===== src/rtl/game_timer_if.sv =====
// game_timer_if: control/status bundle between the game controller (master) and the
// round countdown timer (slave).
interface game_timer_if;
    logic       load;
    logic [7:0] load_sec_bcd;
    logic       start;
    logic       pause;
    logic [7:0] sec_bcd;
    logic [7:0] csec_bcd;
    logic       running;
    logic       expired;
    logic       timeout;
    logic       warn;

    modport master (
        output load, load_sec_bcd, start, pause,
        input  sec_bcd, csec_bcd, running, expired, timeout, warn
    );

    modport slave (
        input  load, load_sec_bcd, start, pause,
        output sec_bcd, csec_bcd, running, expired, timeout, warn
    );
endinterface


===== src/rtl/game_timer.sv =====
// game_timer: BCD SS.cc countdown for a typing round.
// tick_in (asynchronous divided square wave) is synchronised and edge-detected into a
// one-cycle tick; every TICKS_PER_CSEC ticks in RUN the count drops by one centisecond.
// Reaching 00.00 enters DONE with a one-cycle timeout pulse.
// Optional feature: define TIMER_WARN_EN to drive warn when fewer than WARN_SEC whole
// seconds remain while running; otherwise warn is tied low.
module game_timer #(
    parameter int unsigned SYNC_STAGES    = 2,
    parameter int unsigned TICKS_PER_CSEC = 1,
    parameter int unsigned WARN_SEC       = 5
) (
    input  logic        clk,
    input  logic        rst_n,
    input  logic        tick_in,
    game_timer_if.slave bus
);

    // Elaboration-time parameter sanity checks.
    if (SYNC_STAGES < 2) begin : g_bad_sync
        $error("game_timer: SYNC_STAGES must be >= 2");
    end
    if (TICKS_PER_CSEC < 1) begin : g_bad_ticks
        $error("game_timer: TICKS_PER_CSEC must be >= 1");
    end
    if (WARN_SEC > 99) begin : g_bad_warn
        $error("game_timer: WARN_SEC must fit in two BCD digits");
    end

    localparam int unsigned PW = (TICKS_PER_CSEC > 1) ? $clog2(TICKS_PER_CSEC) : 1;
    localparam logic [PW-1:0] PRESC_LAST = PW'(TICKS_PER_CSEC - 1);

    typedef enum logic [1:0] {
        StIdle,
        StRun,
        StPause,
        StDone
    } state_e;

    state_e                 state_q, state_d;
    logic [7:0]             sec_q, sec_d;
    logic [7:0]             csec_q, csec_d;
    logic [PW-1:0]          presc_q, presc_d;
    logic                   running_q;
    logic                   expired_q;
    logic                   timeout_q;

    logic [SYNC_STAGES-1:0] sync_q;
    logic                   tick_prev_q;
    logic                   tick;

    logic [7:0]             dec_sec;
    logic [7:0]             dec_csec;
    logic                   time_zero;
    logic                   dec_zero;

    // A digit above 9 loads as 9 so the counters only ever hold valid BCD.
    function automatic logic [3:0] clamp_digit(input logic [3:0] d);
        return (d > 4'd9) ? 4'd9 : d;
    endfunction

    // Synchroniser chain plus previous-value register for rising-edge detection.
    always_ff @(posedge clk or negedge rst_n) begin
        if (!rst_n) begin
            sync_q      <= '0;
            tick_prev_q <= 1'b0;
        end else begin
            sync_q      <= {sync_q[SYNC_STAGES-2:0], tick_in};
            tick_prev_q <= sync_q[SYNC_STAGES-1];
        end
    end

    assign tick = sync_q[SYNC_STAGES-1] & ~tick_prev_q;

    // One-centisecond BCD decrement with borrow from csec tens and then seconds.
    always_comb begin
        dec_sec  = sec_q;
        dec_csec = csec_q;
        if (time_zero) begin
            // Never wrap below 00.00.
            dec_sec  = sec_q;
            dec_csec = csec_q;
        end else if (csec_q[3:0] != 4'd0) begin
            dec_csec[3:0] = csec_q[3:0] - 4'd1;
        end else if (csec_q[7:4] != 4'd0) begin
            dec_csec = {csec_q[7:4] - 4'd1, 4'd9};
        end else begin
            dec_csec = 8'h99;
            if (sec_q[3:0] != 4'd0) begin
                dec_sec[3:0] = sec_q[3:0] - 4'd1;
            end else begin
                dec_sec = {sec_q[7:4] - 4'd1, 4'd9};
            end
        end
    end

    assign time_zero = (sec_q == 8'h00) && (csec_q == 8'h00);
    assign dec_zero  = (dec_sec == 8'h00) && (dec_csec == 8'h00);

    // Next-state: load beats start beats pause beats tick.
    always_comb begin
        state_d = state_q;
        sec_d   = sec_q;
        csec_d  = csec_q;
        presc_d = presc_q;
        if (bus.load) begin
            state_d = StIdle;
            sec_d   = {clamp_digit(bus.load_sec_bcd[7:4]), clamp_digit(bus.load_sec_bcd[3:0])};
            csec_d  = 8'h00;
            presc_d = '0;
        end else begin
            case (state_q)
                StIdle: begin
                    if (bus.start) begin
                        state_d = time_zero ? StDone : StRun;
                    end
                end
                StRun: begin
                    // start is a no-op in RUN but still outranks a coincident pause.
                    if (bus.pause && !bus.start) begin
                        state_d = StPause;
                    end else if (tick) begin
                        if (presc_q == PRESC_LAST) begin
                            presc_d = '0;
                            sec_d   = dec_sec;
                            csec_d  = dec_csec;
                            if (dec_zero) begin
                                state_d = StDone;
                            end
                        end else begin
                            presc_d = presc_q + 1'b1;
                        end
                    end
                end
                StPause: begin
                    if (bus.start) begin
                        state_d = StRun;
                    end
                end
                StDone: begin
                    state_d = StDone;
                end
                default: begin
                    state_d = StIdle;
                end
            endcase
        end
    end

    // State, counts and registered status decodes all update on the same edge.
    always_ff @(posedge clk or negedge rst_n) begin
        if (!rst_n) begin
            state_q   <= StIdle;
            sec_q     <= 8'h00;
            csec_q    <= 8'h00;
            presc_q   <= '0;
            running_q <= 1'b0;
            expired_q <= 1'b0;
            timeout_q <= 1'b0;
        end else begin
            state_q   <= state_d;
            sec_q     <= sec_d;
            csec_q    <= csec_d;
            presc_q   <= presc_d;
            running_q <= (state_d == StRun);
            expired_q <= (state_d == StDone);
            timeout_q <= (state_d == StDone) && (state_q != StDone);
        end
    end

    assign bus.sec_bcd  = sec_q;
    assign bus.csec_bcd = csec_q;
    assign bus.running  = running_q;
    assign bus.expired  = expired_q;
    assign bus.timeout  = timeout_q;

`ifdef TIMER_WARN_EN
    // Valid two-digit BCD compares numerically, so a plain byte compare suffices.
    localparam logic [7:0] WARN_BCD = {4'(WARN_SEC / 10), 4'(WARN_SEC % 10)};

    logic warn_q;

    // Warning flag tracks the next counts so it changes with them.
    always_ff @(posedge clk or negedge rst_n) begin
        if (!rst_n) begin
            warn_q <= 1'b0;
        end else begin
            warn_q <= (state_d == StRun) && (sec_d < WARN_BCD);
        end
    end

    assign bus.warn = warn_q;
`else
    assign bus.warn = 1'b0;
`endif

endmodule


===== src/flat_wrapper.sv =====
// flat-port wrapper written by rule: the top's interface ports become plain ports
module game_timer_flat 
#(
    parameter int unsigned SYNC_STAGES    = 2,
    parameter int unsigned TICKS_PER_CSEC = 1,
    parameter int unsigned WARN_SEC       = 5
)
  (clk, rst_n, tick_in, bus_load, bus_load_sec_bcd, bus_start, bus_pause, bus_sec_bcd, bus_csec_bcd, bus_running, bus_expired, bus_timeout, bus_warn);
  game_timer_if bus_i ();
  input  logic clk;
  input  logic rst_n;
  input  logic tick_in;
  input wire logic [$bits(bus_i.load)-1:0] bus_load;
  input wire logic [$bits(bus_i.load_sec_bcd)-1:0] bus_load_sec_bcd;
  input wire logic [$bits(bus_i.start)-1:0] bus_start;
  input wire logic [$bits(bus_i.pause)-1:0] bus_pause;
  output wire logic [$bits(bus_i.sec_bcd)-1:0] bus_sec_bcd;
  output wire logic [$bits(bus_i.csec_bcd)-1:0] bus_csec_bcd;
  output wire logic [$bits(bus_i.running)-1:0] bus_running;
  output wire logic [$bits(bus_i.expired)-1:0] bus_expired;
  output wire logic [$bits(bus_i.timeout)-1:0] bus_timeout;
  output wire logic [$bits(bus_i.warn)-1:0] bus_warn;
  assign bus_i.load = bus_load;
  assign bus_i.load_sec_bcd = bus_load_sec_bcd;
  assign bus_i.start = bus_start;
  assign bus_i.pause = bus_pause;
  assign bus_sec_bcd = bus_i.sec_bcd;
  assign bus_csec_bcd = bus_i.csec_bcd;
  assign bus_running = bus_i.running;
  assign bus_expired = bus_i.expired;
  assign bus_timeout = bus_i.timeout;
  assign bus_warn = bus_i.warn;
  game_timer #(.SYNC_STAGES(SYNC_STAGES), .TICKS_PER_CSEC(TICKS_PER_CSEC), .WARN_SEC(WARN_SEC)) u_core (.clk(clk), .rst_n(rst_n), .tick_in(tick_in), .bus(bus_i));
endmodule

===== config.mk =====
export PLATFORM = ihp-sg13g2
export DESIGN_NAME = game_timer_flat
export DESIGN_NICKNAME = d
export VERILOG_FILES = /design/src/rtl/game_timer_if.sv /design/src/rtl/game_timer.sv /design/src/flat_wrapper.sv
export SDC_FILE = /design/constraint.sdc
export NUM_CORES = 1
export LEC_CHECK = 0
export BUFFER_PORTS_ARGS = -buffer_cell sg13g2_buf_4
export CORE_UTILIZATION = 47
export DETAILED_ROUTE_END_ITERATION = 12
export HOLD_SLACK_MARGIN = 0.06
export PLACE_DENSITY = 0.71
export SKIP_CTS_REPAIR_TIMING = 1
export SLEW_MARGIN = 15
export SYNTH_ARGS = -nofsm -noshare
export SYNTH_HDL_FRONTEND = slang
export SYNTH_SLANG_ARGS = --single-unit

===== constraint.sdc =====
create_clock -name clk -period 1.9 [get_ports clk]
set_input_delay 0.19 -clock clk [delete_from_list [all_inputs] [get_ports clk]]
set_output_delay 0.19 -clock clk [all_outputs]
set_load 0.01 [all_outputs]

==> impl_metrics.prom, run 1 <==
# TYPE chip_impl_metric gauge
chip_impl_info{name="status",value="finished, final reports clean"} 1
chip_impl_metric{name="route.final.wire_length",unit="mm"} 4.641
chip_impl_info{name="worstSetupEndpointType",value="flip-flop"} 1
chip_impl_metric{name="floorplan.initialDensity",unit=""} 0.4868
chip_impl_metric{name="antenna_left",unit=""} 0
chip_impl_metric{name="min_delay_path_depth",unit=""} 1
chip_impl_metric{name="grt_antenna_before_repair",unit=""} 0
chip_impl_metric{name="slew_viol_final",unit=""} 0
chip_impl_metric{name="final.hold.worst_slack",unit="ps"} 84.46
chip_impl_metric{name="maximum_number_of_pins_on_one_net_before_global_route_repair",unit=""} 9
chip_impl_metric{name="internal-power",unit="uW"} 877.7
chip_impl_metric{name="synth.top_cell.area_share",unit=""} 0.4580
chip_impl_info{name="worstHoldPathType",value="in -> reg"} 1
chip_impl_metric{name="timing.max_slew.rel_slack",unit=""} 0.8988
chip_impl_metric{name="core_region_area",unit="um2"} 5274
chip_impl_info{name="worstHoldStart",value="tick_in"} 1
chip_impl_info{name="regToRegEndpoint",value="u_core.bus.timeout"} 1
chip_impl_metric{name="p_switching",unit="uW"} 193.3
chip_impl_info{name="crit_path_start_kind",value="flip-flop"} 1
chip_impl_info{name="cell_type_with_the_largest_total_area_after_synthesis",value="sg13g2_dfrbpq_1"} 1
chip_impl_metric{name="clock_latency",unit="ps"} 200
chip_impl_metric{name="drv_fanout",unit=""} 0
chip_impl_metric{name="net_count_after_synthesis",unit=""} 180
chip_impl_metric{name="hold_viol_final",unit=""} 0
chip_impl_metric{name="stdcell_area",unit="um2"} 3095
chip_impl_metric{name="final_min_period_over_clock_period",unit=""} 0.7955
chip_impl_metric{name="floorplan.die.width",unit="um"} 108.9
chip_impl_metric{name="crit_path_max_fanout",unit=""} 8
chip_impl_info{name="critical_path.reg2reg.startpoint",value="u_core.bus.csec_bcd[3]"} 1
chip_impl_metric{name="yosys_warnings",unit=""} 1
chip_impl_metric{name="grt_use_total",unit=""} 0.05582
chip_impl_metric{name="tritoncts.num_buffers",unit=""} 5
chip_impl_metric{name="timing.fmax",unit="MHz"} 661.6
chip_impl_metric{name="drv.max_cap_violation_count",unit=""} 0
chip_impl_metric{name="seq_power_share",unit=""} 0.678
chip_impl_info{name="rsz0062_at_grt",value="no"} 1
chip_impl_metric{name="core.rowCount",unit=""} 19
chip_impl_metric{name="design.portCount",unit=""} 34
chip_impl_info{name="netlist_top_cells_count",value="24 x sg13g2_dfrbpq_1, 17 x sg13g2_a21oi_1, 17 x sg13g2_o21ai_1"} 1
chip_impl_metric{name="worst-slew-pin-transition",unit="ps"} 253.8
chip_impl_metric{name="clock_power_share",unit=""} 0.190
chip_impl_metric{name="timing.reg2reg.setup_slack",unit="ps"} 390
chip_impl_metric{name="cts-htree-levels",unit=""} 2
chip_impl_metric{name="wl_metal2",unit="mm"} 2.331
chip_impl_metric{name="layout-drive-gt1-share",unit=""} 0.2000
chip_impl_metric{name="post_synth_inst_count",unit=""} 166
chip_impl_metric{name="nFillCells",unit=""} 304
chip_impl_metric{name="num_antenna_cells",unit=""} 0
chip_impl_metric{name="cp.arrival",unit="ps"} 1570
chip_impl_metric{name="cell_variety_after_synth",unit=""} 29
chip_impl_metric{name="final_nets",unit=""} 221
chip_impl_metric{name="first_pass_grt_wire_length",unit="mm"} 7.646
chip_impl_metric{name="routed_length_on_metal3",unit="mm"} 2.182
chip_impl_info{name="path_class",value="reg -> reg"} 1
chip_impl_metric{name="syn_area_per_cell",unit="um2"} 15.47
chip_impl_metric{name="port_buffers",unit=""} 32
chip_impl_metric{name="remaining_drc_errors",unit=""} 0
chip_impl_metric{name="dr_wl_metal4",unit="um"} 127
chip_impl_metric{name="power",unit="uW"} 1071
chip_impl_metric{name="power.switching_fraction",unit=""} 0.1805
chip_impl_metric{name="grt_pass1_vias",unit=""} 1289
chip_impl_metric{name="crit_required",unit="ps"} 1960
chip_impl_metric{name="tritoncts_sink_count",unit=""} 24
chip_impl_info{name="cts_root_buf",value="sg13g2_buf_4"} 1
chip_impl_metric{name="die_y",unit="um"} 108.9
chip_impl_metric{name="weighted_congestion_reported_at_the_end_of_routability_driven_placement",unit=""} 0.4966
chip_impl_info{name="tritoncts",value="built"} 1
chip_impl_metric{name="ys_ff_latch",unit=""} 24
chip_impl_metric{name="finalSetupTns",unit="ps"} 0
chip_impl_metric{name="powerDensity",unit="nW/um2"} 346.0
chip_impl_metric{name="syn-cell-area",unit="um2"} 2567
chip_impl_info{name="dominantRegCellSynth",value="sg13g2_dfrbpq_1"} 1
chip_impl_metric{name="place_hpwl",unit="mm"} 3.730
chip_impl_info{name="cell_with_the_most_instances_after_synthesis",value="sg13g2_dfrbpq_1"} 1
chip_impl_metric{name="dp_cells",unit=""} 200
chip_impl_metric{name="vias",unit=""} 1299
chip_impl_metric{name="maximum_ir_drop_on_the_vdd_rail",unit="mV"} 1.894
chip_impl_metric{name="design.die.area",unit="um2"} 11860
chip_impl_metric{name="synth_sequential_area_ratio",unit=""} 0.4580
chip_impl_metric{name="n_tap_cell",unit=""} 0
chip_impl_metric{name="post_drt_wl_per_cell",unit="um"} 22.64
chip_impl_metric{name="detailedRoute.firstIterationViolations",unit=""} 106
chip_impl_metric{name="instances_no_fill",unit=""} 205
chip_impl_metric{name="route.detailed.vias_per_inst",unit=""} 6.337
chip_impl_metric{name="setup_viol",unit=""} 0
chip_impl_info{name="ys_top_cells_by_area",value="sg13g2_dfrbpq_1 46%, sg13g2_a21oi_1 6.0%, sg13g2_o21ai_1 6.0%, sg13g2_mux2_1 4.9%, sg13g2_nor3_1 4.6%"} 1
chip_impl_info{name="min_to",value="u_core.sync_q[0]"} 1
chip_impl_metric{name="clock-skew-final",unit="ps"} 9.849
chip_impl_metric{name="firstDrtPassIters",unit=""} 4
chip_impl_metric{name="total_leakage_power",unit="uW"} 0.1513
chip_impl_metric{name="dpl_cell_area",unit="um2"} 3023
chip_impl_metric{name="clock_tree.buffer_depth",unit=""} 2
chip_impl_metric{name="power.combinational.fraction",unit=""} 0.131
chip_impl_metric{name="final_period_minus_worst_setup_slack",unit="ps"} 1511
chip_impl_metric{name="globalRouteOverflowTotal",unit=""} 0
chip_impl_metric{name="syn_to_final_growth",unit="%"} 20.57
chip_impl_metric{name="timing.reg2reg.worst_path_depth",unit=""} 6
chip_impl_metric{name="clk_pin_slew_worst_paths",unit="ps"} 50
==> worst max-delay path by stage <==
stage	cells after the start	to	start	slack [ps]
6_report	6	u_core.bus.timeout	u_core.bus.csec_bcd[3]	390
5_1_grt	6	u_core.bus.timeout	u_core.bus.csec_bcd[3]	210
4_1_cts	6	u_core.bus.timeout	u_core.bus.csec_bcd[3]	380
3_5_place_dp	6	u_core.bus.timeout	u_core.bus.csec_bcd[3]	410
3_3_place_gp	6	u_core.bus.running	u_core.bus.csec_bcd[3]	500
2_1_floorplan	6	u_core.bus.running	u_core.bus.csec_bcd[3]	590
==> metal layers <==
layer   part of all wire  GRT usage  up-vias
Metal2              0.50     0.1435      585
Metal3              0.47    0.08734       34
Metal4             0.027          0        0
Metal5                 0          0        -
Metal1                 -          -      680
==> metrics by stage <==
stage,setup slack [ps],utilization
floorplan,591.8,-
global placement,500.6,0.5731
detailed placement,409.6,0.5731
CTS,376.7,0.5869
global route,208.1,0.5869
finish,388.5,0.5869
==> cells by family (layout without fill, tap and decap cells) <==
logic type	after synthesis	in the layout	synth area share
AO/OA/AOI/OAI	36	36	0.1307
buffers and inverters	14	53	0.04452
other	1	1	0.002827
AND/OR/NAND/NOR	84	84	0.3145
multiplexers	7	7	0.04947
flip-flops	24	24	0.4580
==> registers in the layout (all words and copies together), names as in the netlist <==
register             cells
u_core.bus.timeout       1
u_core.sync_q            2
u_core.state_q           2
u_core.bus.expired       1
u_core.tick_prev_q       1
u_core.bus.csec_bcd      8
u_core.bus.sec_bcd       8
u_core.bus.running       1
==> power groups by stage <==
stage | Combinational [uW] | Sequential, uW | Clock, uW
detailed placement | 141 | 734 | 0
CTS | 142 | 726 | 209
floorplan | 77.9 | 733 | 0
global route | 156 | 729 | 227
global placement | 141 | 734 | 0
finish | 141 | 726 | 204
==> final cells by class <==
type / instances / area (um2) / share of cell area
Timing Repair Buffer: 42 / 537.1 / 0.1735
Inverter: 6 / 32.66 / 0.01055
Sequential cell: 24 / 1176 / 0.3798
Clock buffer: 5 / 72.58 / 0.02345
Multi-Input combinational cell: 127 / 1270 / 0.4103
Tie cell: 1 / 7.258 / 0.002345
==> cells in the final DEF (no fill, tap or decap), types with 8 or more instances in the layout <==
master           instances
sg13g2_dfrbpq_1         24
sg13g2_nor2b_1           8
sg13g2_nor2_1           11
sg13g2_buf_4            37
sg13g2_nand2b_1          8
sg13g2_a21oi_1          17
sg13g2_nor3_1           13
sg13g2_o21ai_1          17
sg13g2_buf_1            10
sg13g2_or2_1             9
==> worst max-delay path, stage by stage (launching register included) <==
cell	delay, ps
sg13g2_dfrbpq_1	250
sg13g2_nor3_2	230
sg13g2_nand4_1	200
sg13g2_mux2_1	180
sg13g2_nor4_2	150
sg13g2_nand4_1	250
sg13g2_a21oi_1	120
No activity file was read; power rests on OpenSTA's default activity.
==> run 2, diff against run 1 <==
==> constraint.sdc (replaced) <==
create_clock -name clk -period 1.4 [get_ports clk]
set_input_delay 0.14 -clock clk [delete_from_list [all_inputs] [get_ports clk]]
set_output_delay 0.14 -clock clk [all_outputs]
set_load 0.01 [all_outputs]
==> impl_metrics.prom, run 2 (synthesized netlist as in run 1, its figures left out) <==
# TYPE chip_impl_metric gauge
chip_impl_info{name="status",value="finished, final reports clean"} 1
chip_impl_metric{name="antenna_left",unit=""} 0
chip_impl_metric{name="detailedRoute.firstIterationViolations",unit=""} 121
chip_impl_metric{name="place_hpwl",unit="mm"} 4.041
chip_impl_metric{name="maximum_number_of_pins_on_one_net_before_global_route_repair",unit=""} 9
chip_impl_metric{name="timing.fmax",unit="MHz"} 737.8
chip_impl_info{name="slowest_stage",value="sg13g2_dfrbpq_1"} 1
chip_impl_info{name="critical-path-top-delay-family",value="simple AND/OR/NAND/NOR gates"} 1
chip_impl_info{name="tritoncts",value="built"} 1
chip_impl_metric{name="final_nets",unit=""} 239
chip_impl_info{name="worstHoldStart",value="bus_load"} 1
chip_impl_metric{name="weighted_congestion_reported_at_the_end_of_routability_driven_placement",unit=""} 0.5085
chip_impl_metric{name="core.rowCount",unit=""} 19
chip_impl_metric{name="grt_pass1_vias",unit=""} 1339
chip_impl_metric{name="route.final.wire_length",unit="mm"} 5.059
chip_impl_metric{name="post_drt_wl_per_cell",unit="um"} 22.69
chip_impl_metric{name="n_tap_cell",unit=""} 0
chip_impl_metric{name="die_y",unit="um"} 108.9
chip_impl_info{name="setup.worst_path.start",value="u_core.bus.csec_bcd[3]"} 1
chip_impl_metric{name="crit_required",unit="ps"} 1460
chip_impl_metric{name="clock_latency",unit="ps"} 190
chip_impl_metric{name="clock_tree.buffer_depth",unit=""} 2
chip_impl_metric{name="final.hold.worst_slack",unit="ps"} 114.8
chip_impl_metric{name="floorplan.die.width",unit="um"} 108.9
chip_impl_metric{name="clk_pin_slew_worst_paths",unit="ps"} 50
chip_impl_metric{name="hold_viol_final",unit=""} 0
chip_impl_info{name="cts_root_buf",value="sg13g2_buf_4"} 1
chip_impl_info{name="cpMostUsedCell",value="sg13g2_a21oi_1"} 1
chip_impl_metric{name="crit_path_max_fanout",unit=""} 5
chip_impl_metric{name="drv_fanout",unit=""} 0
chip_impl_metric{name="design.portCount",unit=""} 34
chip_impl_metric{name="layout-drive-gt1-share",unit=""} 0.1928
chip_impl_metric{name="final_period_minus_worst_setup_slack",unit="ps"} 1355
chip_impl_metric{name="core_region_area",unit="um2"} 5274
chip_impl_metric{name="cts-htree-levels",unit=""} 2
chip_impl_metric{name="vias",unit=""} 1352
chip_impl_metric{name="syn_to_final_growth",unit="%"} 26.36
chip_impl_metric{name="drv.max_cap_violation_count",unit=""} 0
chip_impl_metric{name="slew_viol_final",unit=""} 0
chip_impl_metric{name="total_leakage_power",unit="uW"} 0.1467
chip_impl_metric{name="firstDrtPassIters",unit=""} 4
chip_impl_metric{name="setup_viol",unit=""} 0
chip_impl_info{name="layout.cells.most_common",value="sg13g2_buf_4"} 1
chip_impl_metric{name="powerDensity",unit="nW/um2"} 451.3
chip_impl_info{name="cell_breakdown_of_the_critical_path",value="nor3_2 -> buf_1 -> nand3_1 -> mux2_1 -> a21oi_1 -> nand4_1 -> buf_2 -> a21oi_1"} 1
chip_impl_info{name="mostFrequentLayoutCells",value="38 x sg13g2_buf_4, 25 x sg13g2_buf_1, 24 x sg13g2_dfrbpq_1, 17 x sg13g2_o21ai_1, 17 x sg13g2_a21oi_1"} 1
chip_impl_metric{name="maximum_ir_drop_on_the_vdd_rail",unit="mV"} 3.396
chip_impl_metric{name="floorplan.initialDensity",unit=""} 0.4868
chip_impl_metric{name="grt_use_total",unit=""} 0.06115
chip_impl_metric{name="max_stage_delay",unit="ps"} 190
chip_impl_metric{name="remaining_drc_errors",unit=""} 0
chip_impl_info{name="worstSetupEndpointType",value="flip-flop"} 1
chip_impl_info{name="path_class",value="reg -> reg"} 1
chip_impl_metric{name="power",unit="uW"} 1464
chip_impl_metric{name="cp.arrival",unit="ps"} 1420
chip_impl_metric{name="tritoncts.num_buffers",unit=""} 5
chip_impl_metric{name="first_pass_grt_wire_length",unit="mm"} 8.200
chip_impl_metric{name="globalRouteOverflowTotal",unit=""} 0
chip_impl_metric{name="clock-skew-final",unit="ps"} 5.294
chip_impl_info{name="crit_path_start_kind",value="flip-flop"} 1
chip_impl_metric{name="worst-slew-pin-transition",unit="ps"} 226.4
chip_impl_metric{name="port_buffers",unit=""} 32
chip_impl_metric{name="design.die.area",unit="um2"} 11860
chip_impl_metric{name="tritoncts_sink_count",unit=""} 24
chip_impl_metric{name="route.detailed.vias_per_inst",unit=""} 6.063
chip_impl_metric{name="grt_antenna_before_repair",unit=""} 0
chip_impl_metric{name="timing.max_slew.rel_slack",unit=""} 0.9097
chip_impl_metric{name="num_antenna_cells",unit=""} 0
chip_impl_info{name="worstHoldPathType",value="in -> reg"} 1
chip_impl_metric{name="finished_core_util",unit=""} 0.6151
chip_impl_metric{name="nFillCells",unit=""} 286
chip_impl_metric{name="finalSetupTns",unit="ps"} 0
chip_impl_info{name="critical_path.reg2reg.startpoint",value="u_core.bus.csec_bcd[3]"} 1
chip_impl_metric{name="timing.critical_path.buf_inv",unit=""} 2
chip_impl_metric{name="final_min_period_over_clock_period",unit=""} 0.9681
==> run 2: cell types whose count changed in the layout (fill, tap and decap cells not counted), sizes merged <==
cell / previous run / this run
dlygate4sd3: 0 / 1
buf: 47 / 64
==> run 2: power by group <==
group	total, uW	internal (uW)	switching, uW
Clock	270	132	139
Combinational	220	110	110
Sequential	974	958	15.8
Total	1460	1200	264
==> run 2: final timing paths <==
path                            cells after the start                     end  slack [ps]
worst max-delay path                                8       u_core.state_q[1]          40
worst min-delay path                                2  u_core.bus.csec_bcd[0]         110
worst max register to register                      8       u_core.state_q[1]          40
worst min register to register                      0        u_core.sync_q[1]         200
max in group asynchronous                           2   u_core.bus.sec_bcd[7]         950
min in group asynchronous                           1        u_core.sync_q[0]         160
==> run 2: area by class of cell <==
| type | instances | area [um2] | share of cell area |
|---|---|---|---|
| inverter | 6 | 32.66 | 0.01007 |
| multi-input combinational | 127 | 1270 | 0.3915 |
| sequential | 24 | 1176 | 0.3624 |
| clock buffer | 5 | 72.58 | 0.02237 |
| tie | 1 | 7.258 | 0.002237 |
| timing repair buffer | 60 | 685.8 | 0.2114 |
==> run 2: worst register-to-register path: stages, from the launching register on <==
cell and delay [ps]:
sg13g2_dfrbpq_1 190, sg13g2_nor3_2 170, sg13g2_buf_1 180, sg13g2_nand3_1 110
sg13g2_mux2_1 160, sg13g2_a21oi_1 90, sg13g2_nand4_1 130, sg13g2_buf_2 110
sg13g2_a21oi_1 80
==> run 2: metal layers <==
metal / global-route usage / vias to the layer above / wire length (um)
Metal1: - / 720 / -
Metal2: 0.1576 / 585 / 2603
Metal3: 0.09031 / 47 / 2156
Metal4: 0.006871 / 0 / 299
Metal5: 0 / - / 0
==> run 2: stage by stage <==
step | std cells | worst slack (ps) | cell area (um2)
after floorplan | 166 | 91.79 | 2567
after global placement | 214 | 114.5 | 3124
after detailed placement | 214 | 87.59 | 3124
after CTS | 219 | 64.01 | 3197
after global routing | 223 | -25.03 | 3244
final | 223 | 44.65 | 3244
==> run 3, diff against run 2 <==
==> constraint.sdc (replaced) <==
create_clock -name clk -period 1.3 [get_ports clk]
set_input_delay 0.13 -clock clk [delete_from_list [all_inputs] [get_ports clk]]
set_output_delay 0.13 -clock clk [all_outputs]
set_load 0.01 [all_outputs]
==> impl_metrics.prom, run 3 (synthesized netlist as in run 1, its figures left out) <==
# TYPE chip_impl_metric gauge
chip_impl_info{name="worstSetupEndpointType",value="flip-flop"} 1
chip_impl_metric{name="first_pass_grt_wire_length",unit="mm"} 8.661
chip_impl_info{name="layout.cells.most_common",value="sg13g2_buf_4"} 1
chip_impl_metric{name="vias",unit=""} 1443
chip_impl_info{name="cts_root_buf",value="sg13g2_buf_4"} 1
chip_impl_metric{name="final_nets",unit=""} 254
chip_impl_metric{name="grt_use_total",unit=""} 0.06390
chip_impl_info{name="rsz0062_at_grt",value="yes"} 1
chip_impl_metric{name="route.final.wire_length",unit="mm"} 5.484
chip_impl_metric{name="clock_tree.buffer_depth",unit=""} 2
chip_impl_metric{name="detailedRoute.firstIterationViolations",unit=""} 113
chip_impl_info{name="slowest_stage",value="sg13g2_dfrbpq_2"} 1
chip_impl_metric{name="post_drt_wl_per_cell",unit="um"} 23.04
chip_impl_metric{name="seq_area",unit="um2"} 1185
chip_impl_metric{name="cts-htree-levels",unit=""} 2
chip_impl_metric{name="total_leakage_power",unit="uW"} 0.1341
chip_impl_info{name="tritoncts",value="built"} 1
chip_impl_metric{name="powerDensity",unit="nW/um2"} 468.5
chip_impl_metric{name="worst-slew-pin-transition",unit="ps"} 230.9
chip_impl_metric{name="place_hpwl",unit="mm"} 4.211
chip_impl_metric{name="firstDrtPassIters",unit=""} 4
chip_impl_metric{name="max_stage_delay",unit="ps"} 200
chip_impl_metric{name="antenna_left",unit=""} 0
chip_impl_metric{name="drv_fanout",unit=""} 0
chip_impl_metric{name="clock-skew-final",unit="ps"} 5.357
chip_impl_metric{name="grt_antenna_before_repair",unit=""} 0
chip_impl_info{name="worstHoldPathType",value="in -> reg"} 1
chip_impl_metric{name="final_min_period_over_clock_period",unit=""} 1.036
chip_impl_metric{name="crit_required",unit="ps"} 1380
chip_impl_metric{name="design.portCount",unit=""} 34
chip_impl_metric{name="die_y",unit="um"} 108.9
chip_impl_metric{name="dp_cells",unit=""} 227
chip_impl_metric{name="multiInputGateArea",unit="um2"} 1328
chip_impl_metric{name="timing.critical_path.buf_inv",unit=""} 3
chip_impl_info{name="crit_path_start_kind",value="flip-flop"} 1
chip_impl_metric{name="instances_no_fill",unit=""} 238
chip_impl_metric{name="port_buffers",unit=""} 32
chip_impl_info{name="critical-path-top-delay-family",value="simple AND/OR/NAND/NOR gates"} 1
chip_impl_info{name="status",value="finished, violations left"} 1
chip_impl_metric{name="clk_pin_slew_worst_paths",unit="ps"} 50
chip_impl_metric{name="cp.arrival",unit="ps"} 1420
chip_impl_info{name="path_class",value="reg -> reg"} 1
chip_impl_metric{name="timing.max_slew.rel_slack",unit=""} 0.9079
chip_impl_info{name="cell_breakdown_of_the_critical_path",value="nor3_2 -> buf_1 -> nand4_1 -> buf_2 -> nor3_1 -> a21oi_1 -> nand4_1 -> buf_2 -> and3_1"} 1
chip_impl_metric{name="clock_latency",unit="ps"} 190
chip_impl_metric{name="route.detailed.vias_per_inst",unit=""} 6.063
chip_impl_metric{name="slew_viol_final",unit=""} 0
chip_impl_metric{name="timing.fmax",unit="MHz"} 742.8
chip_impl_metric{name="remaining_drc_errors",unit=""} 0
chip_impl_metric{name="floorplan.initialDensity",unit=""} 0.4868
chip_impl_metric{name="nFillCells",unit=""} 286
chip_impl_metric{name="weighted_congestion_reported_at_the_end_of_routability_driven_placement",unit=""} 0.4930
chip_impl_info{name="violations_in_the_final_reports",value="negative setup slack"} 1
chip_impl_metric{name="syn_to_final_growth",unit="%"} 33.57
chip_impl_info{name="mostFrequentLayoutCells",value="37 x sg13g2_buf_4, 32 x sg13g2_buf_1, 19 x sg13g2_dfrbpq_1, 17 x sg13g2_o21ai_1, 15 x sg13g2_a21oi_1"} 1
chip_impl_metric{name="tritoncts_sink_count",unit=""} 24
chip_impl_metric{name="pre_cts_ws",unit="ps"} -54.06
chip_impl_metric{name="floorplan.die.width",unit="um"} 108.9
chip_impl_metric{name="crit_path_max_fanout",unit=""} 4
chip_impl_metric{name="globalRouteOverflowTotal",unit=""} 0
chip_impl_metric{name="core.rowCount",unit=""} 19
chip_impl_metric{name="setup_viol",unit=""} 5
chip_impl_metric{name="tritoncts.num_buffers",unit=""} 5
chip_impl_metric{name="setup_ws",unit="ps"} -46.30
chip_impl_metric{name="grt_pass1_vias",unit=""} 1481
chip_impl_metric{name="layout-drive-gt1-share",unit=""} 0.2731
chip_impl_metric{name="finalSetupTns",unit="ps"} -114.6
chip_impl_metric{name="final_period_minus_worst_setup_slack",unit="ps"} 1346
chip_impl_metric{name="num_antenna_cells",unit=""} 0
chip_impl_metric{name="hold_viol_final",unit=""} 0
chip_impl_metric{name="core_region_area",unit="um2"} 5274
chip_impl_metric{name="n_tap_cell",unit=""} 0
chip_impl_metric{name="drv.max_cap_violation_count",unit=""} 0
chip_impl_metric{name="maximum_number_of_pins_on_one_net_before_global_route_repair",unit=""} 9
chip_impl_metric{name="maximum_ir_drop_on_the_vdd_rail",unit="mV"} 4.314
chip_impl_metric{name="design.die.area",unit="um2"} 11860
-- run 3: changes by cell type in the layout (fill, tap and decap cells not counted), sizes merged --
cell / delta
buf: +15
-- run 3: power by group --
part	internal [uW]	switching, uW
clock network	142	150
logic	133	131
registers	1030	16.8
total	1310	298
-- run 3: path summary, 6_finish.rpt --
| check | from | to | slack (ps) | depth (start not counted) |
|---|---|---|---|---|
| max reg2reg | u_core.bus.csec_bcd[7] | u_core.bus.running | -50 | 9 |
| max | u_core.bus.csec_bcd[7] | u_core.bus.running | -50 | 9 |
| min reg2reg | u_core.sync_q[0] | u_core.sync_q[1] | 200 | 0 |
| min | bus_load_sec_bcd[5] | u_core.bus.sec_bcd[5] | 110 | 3 |
| min in group asynchronous | rst_n | u_core.sync_q[0] | 150 | 1 |
| max in group asynchronous | rst_n | u_core.bus.sec_bcd[2] | 860 | 2 |
-- run 3: stage by stage --
step                utilization  power, uW  instance area (um2)  hold slack [ps]
floorplan                     -       1185                 2567            162.2
global placement         0.6113       1298                 3224            184.2
detailed placement       0.6113       1304                 3224            187.4
CTS                      0.6250       1593                 3297            17.56
global route             0.6502       1667                 3429            99.81
finish                   0.6502       1607                 3429            110.5
-- run 3: cell type report --
class / count / area share
clock buffers: 5 / 0.02116
repair buffers: 75 / 0.2344
inverters: 6 / 0.009524
tie cells: 1 / 0.002116
multi-input cells: 127 / 0.3873
flip-flops and latches: 24 / 0.3455
-- run 3: metal layers --
metal | routed length (um) | share of wire | GRT usage | vias up
Metal1 | - | - | - | 749
Metal2 | 2868 | 0.52 | 0.1633 | 645
Metal3 | 2356 | 0.43 | 0.1001 | 49
Metal4 | 259 | 0.047 | 0.0008084 | 0
Metal5 | 0 | 0 | 0 | -
-- run 3: worst min-delay path, cell delays in order --
cell and delay [ps]:
sg13g2_buf_4 60, sg13g2_nand3b_1 40, sg13g2_o21ai_1 40
